<file path="config.mk">
export PLATFORM = asap7
export DESIGN_NAME = pipe_hazard_ctrl
export DESIGN_NICKNAME = d
export VERILOG_FILES = /design/src/rtl/pipe_hazard_ctrl.sv
export SDC_FILE = /design/constraint.sdc
export NUM_CORES = 1
export LEC_CHECK = 0
export BUFFER_PORTS_ARGS = -buffer_cell BUFx2_ASAP7_75t_R
export CAP_MARGIN = 5
export CORE_UTILIZATION = 40
export CORNER = BC
export CTS_CLUSTER_SIZE = 12
export DETAILED_ROUTE_END_ITERATION = 6
export GPL_TIMING_DRIVEN = 0
export PLACE_DENSITY = 0.75
export SLEW_MARGIN = 40
export SYNTH_ARGS = -nofsm -noshare
export SYNTH_HDL_FRONTEND = slang
export SYNTH_SLANG_ARGS = --single-unit
</file>
<file path="constraint.sdc">
# times in ps, capacitances in fF
create_clock -name clk -period 325 [get_ports clk]
set_clock_uncertainty 20 [all_clocks]
set_input_delay 16.25 -clock clk [delete_from_list [all_inputs] [get_ports clk]]
set_output_delay 16.25 -clock clk [all_outputs]
set_load 2 [all_outputs]
</file>
<file path="src/rtl/pipe_hazard_ctrl.sv">
// pipe_hazard_ctrl: operand forwarding, load-use stalls, branch flush,
// start-up enable sequencing and halt detection for the in-order core.
// A FWD_DEPTH-deep scoreboard mirrors the instructions that have left
// decode. Each entry carries the number of cycles left before its result
// can be forwarded.
//
// This block is sequenced entirely by counters, so it has no state-machine table.
module pipe_hazard_ctrl #(
    parameter int unsigned FWD_DEPTH   = 3,
    parameter int unsigned RA_W        = 5,
    parameter int unsigned LOAD_LAT    = 1,
    parameter int unsigned FLUSH_SLOTS = 2,
    parameter int unsigned START_DELAY = 2,
    parameter logic [31:0] HALT_INST   = 32'hffffffff,
    parameter int unsigned SEL_W       = $clog2(FWD_DEPTH + 1)
) (
    input  logic             clk,
    input  logic             rst_n,
    input  logic             i_dec_valid,
    input  logic [31:0]      i_dec_inst,
    input  logic [RA_W-1:0]  i_dec_sa,
    input  logic [RA_W-1:0]  i_dec_sb,
    input  logic             i_dec_use_a,
    input  logic             i_dec_use_b,
    input  logic [RA_W-1:0]  i_dec_dr,
    input  logic             i_dec_rw,
    input  logic             i_dec_is_load,
    input  logic             i_br_taken,
    output logic [SEL_W-1:0] o_fwd_sel_a,
    output logic [SEL_W-1:0] o_fwd_sel_b,
    output logic             o_stall,
    output logic             o_flush,
    output logic             o_pipe_en,
    output logic             o_halt
);

    localparam int unsigned RDY_W  = $clog2(FWD_DEPTH + 1);
    localparam int unsigned FCNT_W = $clog2(FLUSH_SLOTS + 1);
    localparam int unsigned SCNT_W = $clog2(START_DELAY + 2);
    localparam int unsigned HCNT_W = $clog2(FWD_DEPTH + 2);

    localparam logic [RDY_W-1:0]  LOAD_RDY     = RDY_W'(LOAD_LAT);
    localparam logic [FCNT_W-1:0] FLUSH_RELOAD = FCNT_W'(FLUSH_SLOTS - 1);
    localparam logic [SCNT_W-1:0] START_CNT    = SCNT_W'(START_DELAY);
    localparam logic [HCNT_W-1:0] HALT_RUN     = HCNT_W'(FWD_DEPTH + 1);

    typedef struct packed {
        logic             valid;
        logic             rw;
        logic [RA_W-1:0]  dr;
        logic [RDY_W-1:0] rdy;
    } sb_entry_t;

    sb_entry_t [FWD_DEPTH-1:0] r_sb;
    sb_entry_t [FWD_DEPTH-1:0] w_sb_nxt;

    logic [SCNT_W-1:0] r_start_cnt;
    logic [SCNT_W-1:0] w_start_cnt_nxt;
    logic              r_pipe_en;
    logic [HCNT_W-1:0] r_halt_cnt;
    logic [HCNT_W-1:0] w_halt_cnt_nxt;
    logic              r_halt;
    logic              w_halt_nxt;
    logic [FCNT_W-1:0] r_flush_cnt;
    logic [FCNT_W-1:0] w_flush_cnt_nxt;

    logic             w_qual_a;
    logic             w_qual_b;
    logic             w_haz_a;
    logic             w_haz_b;
    logic [SEL_W-1:0] w_sel_a;
    logic [SEL_W-1:0] w_sel_b;
    logic             w_flush;
    logic             w_stall;
    logic             w_issue;
    logic             w_halt_entry;

    // The youngest matching writer decides the outcome. If that writer is
    // not ready yet, an older ready copy of the register is stale and must
    // not be forwarded. Result is {hazard, sel}.
    function automatic logic [SEL_W:0] lookup(
        input logic                      qual,
        input logic [RA_W-1:0]           src,
        input sb_entry_t [FWD_DEPTH-1:0] sb
    );
        logic           hit;
        logic [SEL_W:0] res;
        hit = 1'b0;
        res = '0;
        for (int i = 0; i < int'(FWD_DEPTH); i++) begin
            if (qual && !hit && sb[i].valid && sb[i].rw && (sb[i].dr == src)) begin
                hit = 1'b1;
                if (sb[i].rdy == '0) begin
                    res = {1'b0, SEL_W'(i + 1)};
                end else begin
                    res = {1'b1, {SEL_W{1'b0}}};
                end
            end
        end
        return res;
    endfunction

    // Decode inputs count as bubbles until the pipe is enabled.
    assign w_qual_a = r_pipe_en & i_dec_valid & i_dec_use_a & (i_dec_sa != '0);
    assign w_qual_b = r_pipe_en & i_dec_valid & i_dec_use_b & (i_dec_sb != '0);

    assign {w_haz_a, w_sel_a} = lookup(w_qual_a, i_dec_sa, r_sb);
    assign {w_haz_b, w_sel_b} = lookup(w_qual_b, i_dec_sb, r_sb);

    // A taken branch squashes the instruction in decode, so any hazard it has is irrelevant.
    assign w_flush = i_br_taken | (r_flush_cnt != '0);
    assign w_stall = (w_haz_a | w_haz_b) & ~w_flush;
    assign w_issue = i_dec_valid & r_pipe_en & ~w_stall & ~w_flush;

    assign w_halt_entry = w_issue & (i_dec_inst == HALT_INST);

    // Next scoreboard: entry 0 takes the issued instruction or a bubble, older entries age by one slot.
    always_comb begin
        w_sb_nxt = '0;
        if (w_issue) begin
            w_sb_nxt[0].valid = 1'b1;
            w_sb_nxt[0].rw    = i_dec_rw;
            w_sb_nxt[0].dr    = i_dec_dr;
            w_sb_nxt[0].rdy   = i_dec_is_load ? LOAD_RDY : '0;
        end
        for (int i = 1; i < int'(FWD_DEPTH); i++) begin
            w_sb_nxt[i] = r_sb[i-1];
            if (r_sb[i-1].rdy != '0) begin
                w_sb_nxt[i].rdy = r_sb[i-1].rdy - RDY_W'(1);
            end
        end
    end

    // Next values of the start-up, halt-run and flush counters.
    always_comb begin
        w_start_cnt_nxt = (r_start_cnt == START_CNT) ? r_start_cnt : r_start_cnt + SCNT_W'(1);

        w_halt_cnt_nxt = '0;
        if (w_halt_entry) begin
            w_halt_cnt_nxt = (r_halt_cnt == HALT_RUN) ? r_halt_cnt : r_halt_cnt + HCNT_W'(1);
        end
        w_halt_nxt = r_halt | (w_halt_cnt_nxt == HALT_RUN);

        w_flush_cnt_nxt = r_flush_cnt;
        if (i_br_taken) begin
            w_flush_cnt_nxt = FLUSH_RELOAD;
        end else if (r_flush_cnt != '0) begin
            w_flush_cnt_nxt = r_flush_cnt - FCNT_W'(1);
        end
    end

    // Scoreboard register.
    always_ff @(posedge clk or negedge rst_n) begin
        if (!rst_n) begin
            r_sb <= '0;
        end else begin
            r_sb <= w_sb_nxt;
        end
    end

    // Counters plus registered enable and halt; halt takes the pipe down on the same edge it sets.
    always_ff @(posedge clk or negedge rst_n) begin
        if (!rst_n) begin
            r_start_cnt <= '0;
            r_pipe_en   <= 1'b0;
            r_halt_cnt  <= '0;
            r_halt      <= 1'b0;
            r_flush_cnt <= '0;
        end else begin
            r_start_cnt <= w_start_cnt_nxt;
            r_pipe_en   <= (w_start_cnt_nxt == START_CNT) & ~w_halt_nxt;
            r_halt_cnt  <= w_halt_cnt_nxt;
            r_halt      <= w_halt_nxt;
            r_flush_cnt <= w_flush_cnt_nxt;
        end
    end

    assign o_fwd_sel_a = w_sel_a;
    assign o_fwd_sel_b = w_sel_b;
    assign o_stall     = w_stall;
    assign o_flush     = w_flush;
    assign o_pipe_en   = r_pipe_en;
    assign o_halt      = r_halt;

endmodule

</file>
==> results_dict.tcl, run 1 <==
set metrics [dict create \
    powerDensity_nw_per_um2 6090 \
    syn_area_um2 25.4 \
    worst_pin_slew_ps 102 \
    status "completed" \
    cap_violations 0 \
    ys_async_sr_fraction 1.00 \
    synth.yosys.seq_area_share 0.463 \
    chipHeight_um 9.96 \
    finalSetupTns_ps 0 \
    yosys_most_used_dff "DFFASRHQNx1" \
    finalSetupViolCount 0 \
    cts_root_buf "BUFx2" \
    dieArea_um2 99.3 \
    period_needed_ps 260 \
    finalWeightedCongestion 0.555 \
    syn_area_per_cell_um2 0.159 \
    dieWidth_um 9.96 \
    seq_area_um2 11.8 \
    drc_errors 0 \
    final_nets 346 \
    cp.arrival_ps 224 \
    synth_top_area_frac 0.463 \
    cts_setup_buffers 0 \
    synth_top_cell_by_area "DFFASRHQNx1" \
    cts_tree "done" \
    maxSlewViolCount 0 \
    num_vias 1889 \
    cp_slowest_cell "DFFASRHQNx1" \
    finalCritPeriodShare 0.801 \
    grt_use_total 0.0674 \
    dpl.hpwl_um 420 \
    end_kind "output pin" \
    crit_type "flop to output pin" \
    drive_above_1_share 0.517 \
    cp-start-kind "flop" \
    antennaDiodeCount 0 \
    ys_ff_latch 31 \
    cts_hold_buffers 32 \
    grt_overflow 0 \
    final_core_util 0.578 \
    numCtsBuffers 5 \
    peakVddDrop_mv 1.28 \
    grt_pass1_wl_um 843 \
    clk_latency_ps 35 \
    htree_levels 2 \
    io_pins 63 \
    cts-resized-gates 0 \
    wl_um 504 \
    relSlewSlack 0.680 \
    io_buffer_count 62 \
    first_global_vias 2006 \
    path_delay_family "simple AND/OR/NAND/NOR gates" \
    hold_viol 0 \
    cts_buffer_depth 2 \
    grt_max_degree 32 \
    synth_most_common_cell "DFFASRHQNx1" \
    critPathMaxStageDelay_ps 55 \
    hold_class "input pin to flop" \
    multi_input_area_um2 12.3 \
    netlist_instances 160 \
    rows 29 \
    p_leak_nw 18.4 \
    vias_per_cell 5.43 \
    critPathMaxFanout 10 \
    rsz0062_at_grt "false" \
    start_util 0.411 \
    worstPathRequired_ps 289 \
    clkSlewWorstSetupHoldPaths_ps 19 \
    synth.distinct_cells 27 \
    wl_per_cell_um 1.45 \
    core_um2 61.7 \
    fmax_ghz 3.84 \
    detail-route-antenna-nets 0 \
    yosys_warnings 1 \
    worst-path-buf-inv 2 \
    drt_iter0_markers 25 \
    crit_chain "XOR2x1, AND4x1, AND3x2, OAI21x1, BUFx6f, NOR2x1, BUFx2" \
    clock_sinks 31 \
    area_growth_pct 40.6 \
    netlist_top_cells_area "DFFASRHQNx1 (46%), XOR2x2 (13%), XOR2x1 (5.5%), AND4x1 (4.0%), INVx1 (4.0%)" \
    dr.pass1.iters 3 \
    synth_commonest_cells "DFFASRHQNx1 (31), INVx1 (23), XOR2x2 (21), AND4x1 (10), XOR2x1 (8)" \
    n_fill_cell 360 \
]
area by class of cell:
| cell class | instances | area share |
|---|---|---|
| multi-input combinational | 103 | 0.346 |
| sequential | 31 | 0.330 |
| timing repair buffer | 94 | 0.192 |
| tap | 58 | 0.0474 |
| tie | 31 | 0.0380 |
| inverter | 23 | 0.0282 |
| clock buffer | 6 | 0.0123 |
| buffer | 2 | 0.00613 |
report_power, final:
group / switching, mW / internal (mW) / total (mW)
logic: 0.0226 / 0.0334 / 0.0560
clock network: 0.0433 / 0.0247 / 0.0680
registers: 0.00317 / 0.0900 / 0.0932
total: 0.0691 / 0.148 / 0.217
registers in the layout, indices dropped and copies added (netlist names):
signal       count
o_halt           1
r_sb            22
r_halt_cnt       3
o_pipe_en        1
r_flush_cnt      2
r_start_cnt      2
routing by layer:
layer,global-route usage,routed length (um),vias up
M3,0.140,248,108
M2,0.121,169,999
M7,0,0,-
M5,0.0214,18,0
M6,0,0,0
M1,-,-,760
M4,0.0468,67,22
cell usage in the layout (no fill, tap or decap), drive strengths merged:
cell type,netlist,routed
INV,23,23
AND4,15,15
OR3,3,3
NAND2,6,6
XOR2,29,29
NOR2,6,6
AO22,1,1
OA21,2,2
BUF,2,102
XNOR2,2,2
AO21,3,3
OAI21,1,1
OA211,3,3
TIEHI,1,31
AND2,7,7
AND3,14,14
AND5,6,6
OR4,1,1
DFFASRHQN,31,31
AOI21,1,1
AOI211,1,1
OR5,2,2
stage by stage:
stage                     cell area (um2)  hold WS (ps)  total power, mW  setup WS [ps]  instances
after CTS                            35.7          1.81            0.218           64.1        348
after detailed placement             32.9          7.40            0.145            105        310
after global placement               32.9          7.37            0.144            106        310
final                                35.7          2.64            0.217           64.8        348
after floorplan                      26.7         -20.7            0.122            126        190
after global routing                 35.7          2.11            0.224           56.9        348
kinds of logic after synthesis:
group	after synthesis	synth area share
AND/OR/NAND/NOR	60	0.232
XOR/XNOR	31	0.201
flip-flops	31	0.463
buffers and inverters	25	0.0483
AO/OA/AOI/OAI	12	0.0540
other	1	0.00172
tightest hold or removal path: stages:
cell	delay [ps]
BUFx2	10
AND5x1	13
AND4x1	14
AND5x1	18
path summary, 6_finish.rpt:
check	start	endpoint	slack [ps]	cells past startpoint
max	r_sb[6]$_DFF_PN0_	o_stall	65	7
min	i_dec_inst[10]	r_halt_cnt[0]$_DFF_PN0_	3	4
max reg2reg	r_sb[6]$_DFF_PN0_	r_sb[2]$_DFF_PN0_	104	7
min reg2reg	r_sb[8]$_DFF_PN0_	r_sb[17]$_DFF_PN0_	13	1
max in group asynchronous	rst_n	r_sb[24]$_DFF_PN0_	252	4
min in group asynchronous	rst_n	r_sb[21]$_DFF_PN0_	5	4
Note: power is estimated with default switching activity, not from simulation.
==> run 2: changes to the inputs <==
- clock period: 325 -> 260 ps (I/O delays scaled with it)
==> results_dict.tcl, run 2 (synthesis gave the netlist of run 1 again) <==
set metrics [dict create \
    largest_register_ffs 22 \
    final_nets 357 \
    critPathMaxFanout 3 \
    powerDensity_nw_per_um2 7500 \
    area_growth_pct 43.9 \
    clk_latency_ps 36 \
    power_frac_comb 0.265 \
    status "completed" \
    regMostFlops "r_sb" \
    htree_levels 2 \
    relSlewSlack 0.675 \
    wl_per_cell_um 1.43 \
    fmax_ghz 3.96 \
    start_util 0.411 \
    num_vias 1941 \
    dieWidth_um 9.96 \
    grt_use_total 0.0683 \
    final_core_util 0.591 \
    detail-route-antenna-nets 0 \
    io_pins 63 \
    drive_above_1_share 0.535 \
    cts-resized-gates 0 \
    finalSetupViolCount 0 \
    peakVddDrop_mv 1.59 \
    pwr-share-seq 0.425 \
    p_leak_nw 19.2 \
    layout_commonest_cell "BUFx2" \
    drc_errors 0 \
    crit_type "flop to output pin" \
    hold_class "input pin to async pin" \
    worst_pin_slew_ps 104 \
    io_buffer_count 62 \
    clockPowerShare 0.310 \
    end_kind "output pin" \
    cap_violations 0 \
    largestRegisters "r_sb (22), r_halt_cnt (3)" \
    dr.pass1.iters 2 \
    switching_power_mw 0.0868 \
    grt_overflow 0 \
    clkSlewWorstSetupHoldPaths_ps 20 \
    drt_iter0_markers 29 \
    wl_um 515 \
    cts_tree "done" \
    numCtsBuffers 5 \
    cts_root_buf "BUFx2" \
    sw_frac_of_total 0.317 \
    vias_per_cell 5.41 \
    p_int_mw 0.187 \
    rows 29 \
    grt_pass1_wl_um 854 \
    rsz0062_at_grt "true" \
    finalCritPeriodShare 0.972 \
    first_global_vias 2056 \
    layout_common_cells "BUFx2 (109), DFFASRHQNx1 (31), TIEHIx1 (31)" \
    finalSetupTns_ps 0 \
    hold_viol 0 \
    period_needed_ps 253 \
    core_um2 61.7 \
    clock_sinks 31 \
    antennaDiodeCount 0 \
    worstPathRequired_ps 227 \
    grt_max_degree 32 \
    cp.arrival_ps 220 \
    cts_buffer_depth 2 \
    dieArea_um2 99.3 \
    dpl.hpwl_um 420 \
    maxSlewViolCount 0 \
    chipHeight_um 9.96 \
    cp-start-kind "flop" \
    finalWeightedCongestion 0.555 \
]
## run 2: what timing repair did
action,in CTS,in global routing
hold buffers,39,1
setup endpoints to repair,0,2
setup buffers,0,3
hold endpoints to repair,43,1
## run 2: layer usage
layer / up-vias / GRT usage / wire, um
M7: - / 0 / 0
M6: 0 / 0 / 0
M5: 0 / 0.0231 / 19
M4: 22 / 0.0472 / 69
M3: 111 / 0.143 / 255
M2: 1026 / 0.121 / 170
M1: 782 / - / -
## run 2: final timing paths
path	start	endpoint	slack (ps)	cells past startpoint
max reg2reg	r_sb[6]$_DFF_PN0_	r_sb[2]$_DFF_PN0_	25	8
min	rst_n	r_sb[21]$_DFF_PN0_	1	4
max	r_sb[12]$_DFF_PN0_	o_fwd_sel_a[0]	7	6
min reg2reg	r_sb[8]$_DFF_PN0_	r_sb[17]$_DFF_PN0_	13	1
max in group asynchronous	rst_n	r_flush_cnt[0]$_DFFE_PN0P_	190	4
min in group clk	i_br_taken	r_flush_cnt[1]$_DFFE_PN0P_	6	6
## run 2: layout make-up
class | instances | area (um2)
tie cells | 31 | 1.36
multi-input cells | 103 | 12.3
repair buffers | 105 | 7.70
plain buffers | 2 | 0.219
fillers | 362 | 25.2
flip-flops and latches | 31 | 11.8
inverters | 23 | 1.01
clock buffers | 6 | 0.437
well taps | 58 | 1.69
## run 2: critical path, cell delays in order (launching register included)
cell and delay, ps:
DFFASRHQNx1 49, XNOR2x2 27, OR4x1 26, OR3x1 25, OA211x2 24, OA21x2 17
BUFx2 15
## run 2: power groups by stage
stage / combinational, mW / clock, mW / sequential (mW)
after detailed placement: 0.0612 / 0 / 0.120
after CTS: 0.0718 / 0.0861 / 0.117
after global placement: 0.0606 / 0 / 0.120
final: 0.0726 / 0.0848 / 0.116
after floorplan: 0.0328 / 0 / 0.119
after global routing: 0.0758 / 0.0897 / 0.117
## run 2: metrics by stage
stage,total power [mW],cells,area [um2],hold WS (ps),worst slack (ps)
after floorplan,0.152,190,26.7,-23.9,63.9
after global placement,0.180,310,32.9,4.12,44.6
after detailed placement,0.181,310,32.9,4.15,43.6
after CTS,0.274,355,36.2,0.0378,2.33
after global routing,0.282,359,36.5,3.70,-0.466
final,0.274,359,36.5,1.07,7.29
